**config.mk**
```make
export PLATFORM = asap7
export DESIGN_NAME = regfile_wb_ctrl
export DESIGN_NICKNAME = d
export VERILOG_FILES = /design/src/rtl/regfile_wb_ctrl.sv
export SDC_FILE = /design/constraint.sdc
export NUM_CORES = 1
export LEC_CHECK = 0
export ABC_AREA = 1
export ABC_CLOCK_PERIOD_IN_PS = 310
export BUFFER_PORTS_ARGS = -buffer_cell BUFx2_ASAP7_75t_R
export CAP_MARGIN = 40
export CORE_MARGIN = 2
export CORE_UTILIZATION = 30
export CORNER = TC
export DETAILED_ROUTE_END_ITERATION = 6
export GPL_ROUTABILITY_DRIVEN = 0
export GPL_TIMING_DRIVEN = 0
export PLACE_DENSITY_LB_ADDON = 0.3
export SLEW_MARGIN = 20
export SYNTH_ARGS = -nofsm -noshare
export SYNTH_HDL_FRONTEND = slang
export SYNTH_SLANG_ARGS = --single-unit
```
**constraint.sdc**
```tcl
# times in ps, capacitances in fF
create_clock -name clk -period 310 [get_ports clk]
set_input_delay 31 -clock clk [delete_from_list [all_inputs] [get_ports clk]]
set_output_delay 31 -clock clk [all_outputs]
set_load 2 [all_outputs]
```
**src/rtl/regfile_wb_ctrl.sv**
```systemverilog
// regfile_wb_ctrl: register-file write-back arbiter, registered write stage and RAW/WAW busy scoreboard.
// Define WBCTRL_FIXED_PRIO_EN for fixed load-over-ALU priority instead of round-robin.
module regfile_wb_ctrl #(
  parameter int XLEN = 32,
  parameter int NREG = 32,
  parameter int AW   = 5
) (
  input  logic            clk,
  input  logic            rst,
  input  logic            iss_valid,
  input  logic [AW-1:0]   iss_rd,
  input  logic [AW-1:0]   iss_rs1,
  input  logic [AW-1:0]   iss_rs2,
  output logic            stall,
  input  logic            a_valid,
  output logic            a_ready,
  input  logic [AW-1:0]   a_rd,
  input  logic [XLEN-1:0] a_data,
  input  logic            m_valid,
  output logic            m_ready,
  input  logic [AW-1:0]   m_rd,
  input  logic [XLEN-1:0] m_data,
  output logic            RegWEn,
  output logic [AW-1:0]   rd,
  output logic [XLEN-1:0] Writedata,
  output logic [NREG-1:0] busy
);
  logic            acc;
  logic [AW-1:0]   sel_rd;
  logic [XLEN-1:0] sel_data;
  logic [NREG-1:0] set_vec, clr_vec;
`ifdef WBCTRL_FIXED_PRIO_EN
  assign m_ready = rst & m_valid;
  assign a_ready = rst & a_valid & ~m_valid;
`else
  logic last_m;
  // ready is gated by rst so nothing is granted while reset is held
  assign a_ready = rst & a_valid & (~m_valid | last_m);
  assign m_ready = rst & m_valid & ~a_ready;
  always_ff @(posedge clk or negedge rst)
    if (!rst) last_m <= 1'b1;
    else if (acc) last_m <= m_ready;
`endif
  assign acc      = a_ready | m_ready;
  assign sel_rd   = a_ready ? a_rd : m_rd;
  assign sel_data = a_ready ? a_data : m_data;
  assign stall    = iss_valid & (busy[iss_rs1] | busy[iss_rs2] | busy[iss_rd]);
  assign set_vec  = (iss_valid & ~stall & (iss_rd != '0)) ? (NREG'(1) << iss_rd) : '0;
  assign clr_vec  = RegWEn ? (NREG'(1) << rd) : '0;
  always_ff @(posedge clk or negedge rst)
    if (!rst) begin
      RegWEn    <= 1'b0;
      rd        <= '0;
      Writedata <= '0;
      busy      <= '0;
    end else begin
      RegWEn <= acc & (sel_rd != '0);
      if (acc) begin
        rd        <= sel_rd;
        Writedata <= sel_data;
      end
      busy <= (busy & ~clr_vec) | set_vec;
    end
endmodule
```
==> results.md <==
- Run status: finished, violations left
- Final setup margin: -26.89 ps
- Via count: between 7000 and 8000
- Clock latency at the later pin of the worst-skew pair: roughly 65 ps
- IR drop worst, VDD: between 4000 and 5000 µV
- Critical path class: flip-flop to primary output
- Routed Wire Length: roughly 2500 µm
- Instance count of the mapped netlist: between 600 and 700
- Slowest cell on the critical path: DFFASRHQNx1_ASAP7_75t_R
- Worst Hold Class: input port to flip-flop
- Global-route wire length before repair: 3625 µm
- Layout Skew: a little over 5 ps
- Count of pins on the block boundary: around 170
- Type of element launching the critical path: flip-flop
- Total number of H-tree levels: 3
- CTS tree: built
- Number of antenna diodes: 0
- Pin count of the biggest net entering global routing: 37
- Tightest Pin Transition: roughly 75 ps
- Port Buffer Count: 160
- Half-perimeter wire length after placement: around 1900 µm
- Worst-path fanout max: 2
- Fraction of layout instances using a drive strength above 1: a little over 40%
- Die outline area: between 400 and 500 µm²
- Sequential share of the synthesized area: approximately a third
- Period utilization: 108.7%
- Flip-flop and latch area: 26.91 µm²
- Max cap viols: 0
- Clock sinks: roughly 70
- First-pass iteration count of the detailed router: 3
- Fill cells: 1344
- Vertical die dimension: 20.13 µm
- Total global routing overflow: 0
- Time the worst path needs with I/O delays and setup: roughly 340 ps
- Count of cell types in the netlist: 27
- Required time worst endpoint: approximately 280 ps
- Crit path buf inv count: 2
- Violation count after the first detailed-routing iteration: 97
- Sequence of cells on the critical path: BUFx3, AO21x1, AO21x1, NAND2x1, AOI21x1, NAND2x1, OAI21x1, AOI21x1, BUFx3
- Area taken by multi-input logic gates: 41.60 µm²
- Total track usage: 7.045%
- Total negative slack for setup checks: -119.1 ps
- Total power: roughly 1400 µW
- Post-route non-filler standard cell count: 1065
- Number of global-route vias before repair: 6395
- Routed wire per std cell: about 2.3 µm
- Flop and latch count out of synthesis: 71
- Placement Rows: ~60
- Root buf cell: BUFx4_ASAP7_75t_R
- Post-synth design cell area: between 70 and 80 µm²
- Die Span X: ~20 µm
- Initial cell density of the core: between 30% and 40%
- Violated checks: setup timing
- Average cell area after synthesis: around 0.12 µm²
- Placeable Area: around 260 µm²
- Layout overhead on the synthesized area: 35.05%
- Ranking of synthesized cells by area: DFFASRHQNx1_ASAP7_75t_R (34%), AO21x1_ASAP7_75t_R (14%), AOI21x1_ASAP7_75t_R (8.1%), NAND2x1_ASAP7_75t_R (7.6%), OAI21x1_ASAP7_75t_R (7.3%)
- Drc violations: 0
- Placed instance count: 981
- Post-detailed-route count of antenna-violating nets: 0
- Slowest stage delay, CP: about 70 ps
- Final setup viols: 21
- Leakage power figure: about 0.078 µW
- Synth warnings: 1
- Delay-heaviest family, CP: compound AO/OA/AOI/OAI gates
- Fin nets: around 1000
- Crit path DAT: between 300 and 400 ps
- Capturing element type of the critical path: primary output
- Worst slew margin: between 70% and 80%
- Pins Over Slew Limit: 0
- Number of buffers created by CTS: 9
- Count of endpoints failing hold in the final timing report: 0
- Setup repair after global routing missed its margin: true
- Dominant cell type by area after synthesis: DFFASRHQNx1_ASAP7_75t_R
- Area share of the largest cell type after synthesis: between 30% and 40%
- Clock-pin slew on the worst setup and hold paths: about 22 ps
- Ratio of total power to cell area: 13140 nW/µm²
- Maximum achievable frequency: just under 3000 MHz
- Deepest clock path buffer count: 2
- Number of vias per cell after detailed routing: approximately 6.7
-- per-stage QoR --
step	worst slack [ps]	util [%]	hold WS, ps	instance area (µm²)
floorplan	31.44	-	4.332	81.11
global placement	-105.1	37.66	60.81	96.21
detailed placement	-28.59	37.92	24.14	96.87
CTS	-28.64	40.26	1.560	102.9
global route	-41.90	41.25	0.3956	105.4
finish	-26.89	41.25	3.987	105.4
-- tightest hold or removal path, delay by kind of cell --
family,cells,cell delay [ps]
AOI/OAI and AO/OA,2,38
buffers and inverters,1,15
-- cell usage after synthesis --
cell type and number:
AND2x2_ASAP7_75t_R 7, BUFx6f_ASAP7_75t_R 5, BUFx4f_ASAP7_75t_R 3, AO22x1_ASAP7_75t_R 1
NAND3x2_ASAP7_75t_R 1, AND3x1_ASAP7_75t_R 2, OR2x2_ASAP7_75t_R 1, OR4x1_ASAP7_75t_R 1
AO21x1_ASAP7_75t_R 126, BUFx12f_ASAP7_75t_R 5, NOR2x2_ASAP7_75t_R 1, NAND2x2_ASAP7_75t_R 1
DFFASRHQNx1_ASAP7_75t_R 71, NOR2x1_ASAP7_75t_R 13, NAND2x1_ASAP7_75t_R 68, OAI21x1_ASAP7_75t_R 49
INVx3_ASAP7_75t_R 1, OA21x2_ASAP7_75t_R 44, BUFx2_ASAP7_75t_R 38, INVx4_ASAP7_75t_R 2
OR5x1_ASAP7_75t_R 30, INVx2_ASAP7_75t_R 5, TIEHIx1_ASAP7_75t_R 1, INVx1_ASAP7_75t_R 80
AND4x1_ASAP7_75t_R 17, AOI21x1_ASAP7_75t_R 54, BUFx3_ASAP7_75t_R 4
-- area by class of cell --
| class | count | area share [%] |
|---|---|---|
| tap | 118 | 3.265 |
| multi-input combinational | 416 | 39.47 |
| sequential | 71 | 25.54 |
| clock inverter | 1 | 0.08300 |
| clock buffer | 14 | 1.757 |
| inverter | 88 | 4.053 |
| tie | 71 | 2.946 |
| timing repair buffer | 232 | 17.57 |
| buffer | 54 | 5.326 |
-- cells in the final DEF (no fill, tap or decap), types with 2 or more instances in the layout --
cell type,instances
BUFx3_ASAP7_75t_R,36
TIEHIx1_ASAP7_75t_R,71
OAI21x1_ASAP7_75t_R,49
BUFx8_ASAP7_75t_R,4
BUFx6f_ASAP7_75t_R,9
BUFx12f_ASAP7_75t_R,7
OA21x2_ASAP7_75t_R,44
OR5x1_ASAP7_75t_R,30
BUFx2_ASAP7_75t_R,227
INVx1_ASAP7_75t_R,64
BUFx16f_ASAP7_75t_R,2
NAND2x2_ASAP7_75t_R,2
AOI21x1_ASAP7_75t_R,54
DFFASRHQNx1_ASAP7_75t_R,71
BUFx4_ASAP7_75t_R,9
AND4x1_ASAP7_75t_R,17
AND3x1_ASAP7_75t_R,2
INVx4_ASAP7_75t_R,3
BUFx10_ASAP7_75t_R,2
AO21x1_ASAP7_75t_R,126
AND2x2_ASAP7_75t_R,7
NAND2x1_ASAP7_75t_R,67
BUFx4f_ASAP7_75t_R,4
INVx2_ASAP7_75t_R,21
NOR2x1_ASAP7_75t_R,13
-- flip-flops by register name, summed over array words and instances, names as in the netlist --
| signal | count |
|---|---|
| Writedata | 32 |
| rd | 5 |
| last_m | 1 |
| busy | 32 |
| RegWEn | 1 |
-- repair_timing --
| item | CTS | global route |
|---|---|---|
| setup buffers | 16 | 14 |
| pin swaps | 5 | 5 |
| gates cloned | 0 | 4 |
| endpoints found under the setup margin | 2 | 60 |
| hold buffers | 35 | 1 |
| gates resized for setup | 12 | 21 |
| hold endpoints to repair | 69 | 2 |
-- final timing paths --
check | startpoint | end | slack [ps] | cells past startpoint
setup / recovery | busy[8] | stall | -27 | 9
hold / removal | m_data[31] | Writedata[31] | 4 | 3
setup reg to reg | busy[17] | busy[10] | -7 | 13
hold reg to reg | Writedata[13] | Writedata[13] | 71 | 2
max in group asynchronous | rst | Writedata[10] | 231 | 5
min in group asynchronous | rst | Writedata[27] | 6 | 4
-- power by group --
part | internal (µW) | leakage (µW) | total [µW] | switching (µW)
clock network | 113 | 0.00251 | 209 | 96.1
registers | 369 | 0.0131 | 435 | 65.9
logic | 336 | 0.0623 | 741 | 404
-- kinds of logic after synthesis --
logic type | after synthesis | synth area share, %
AO/OA/AOI/OAI | 274 | 35.44
buffers and inverters | 143 | 12.24
flip-flops | 71 | 34.49
other | 1 | 0.05604
AND/OR/NAND/NOR | 142 | 17.78
-- routing by layer --
metal,routed length (µm),share of wire [%],vias to the layer above,track usage (%)
M7,0,0,-,0
M3,1024,42,505,12.00
M4,407,17,55,5.107
M1,-,-,2707,-
M2,957,39,3818,16.00
M6,0,0,0,0
M5,69,2.8,0,1.846
Power figures use the tool's default switching activity.
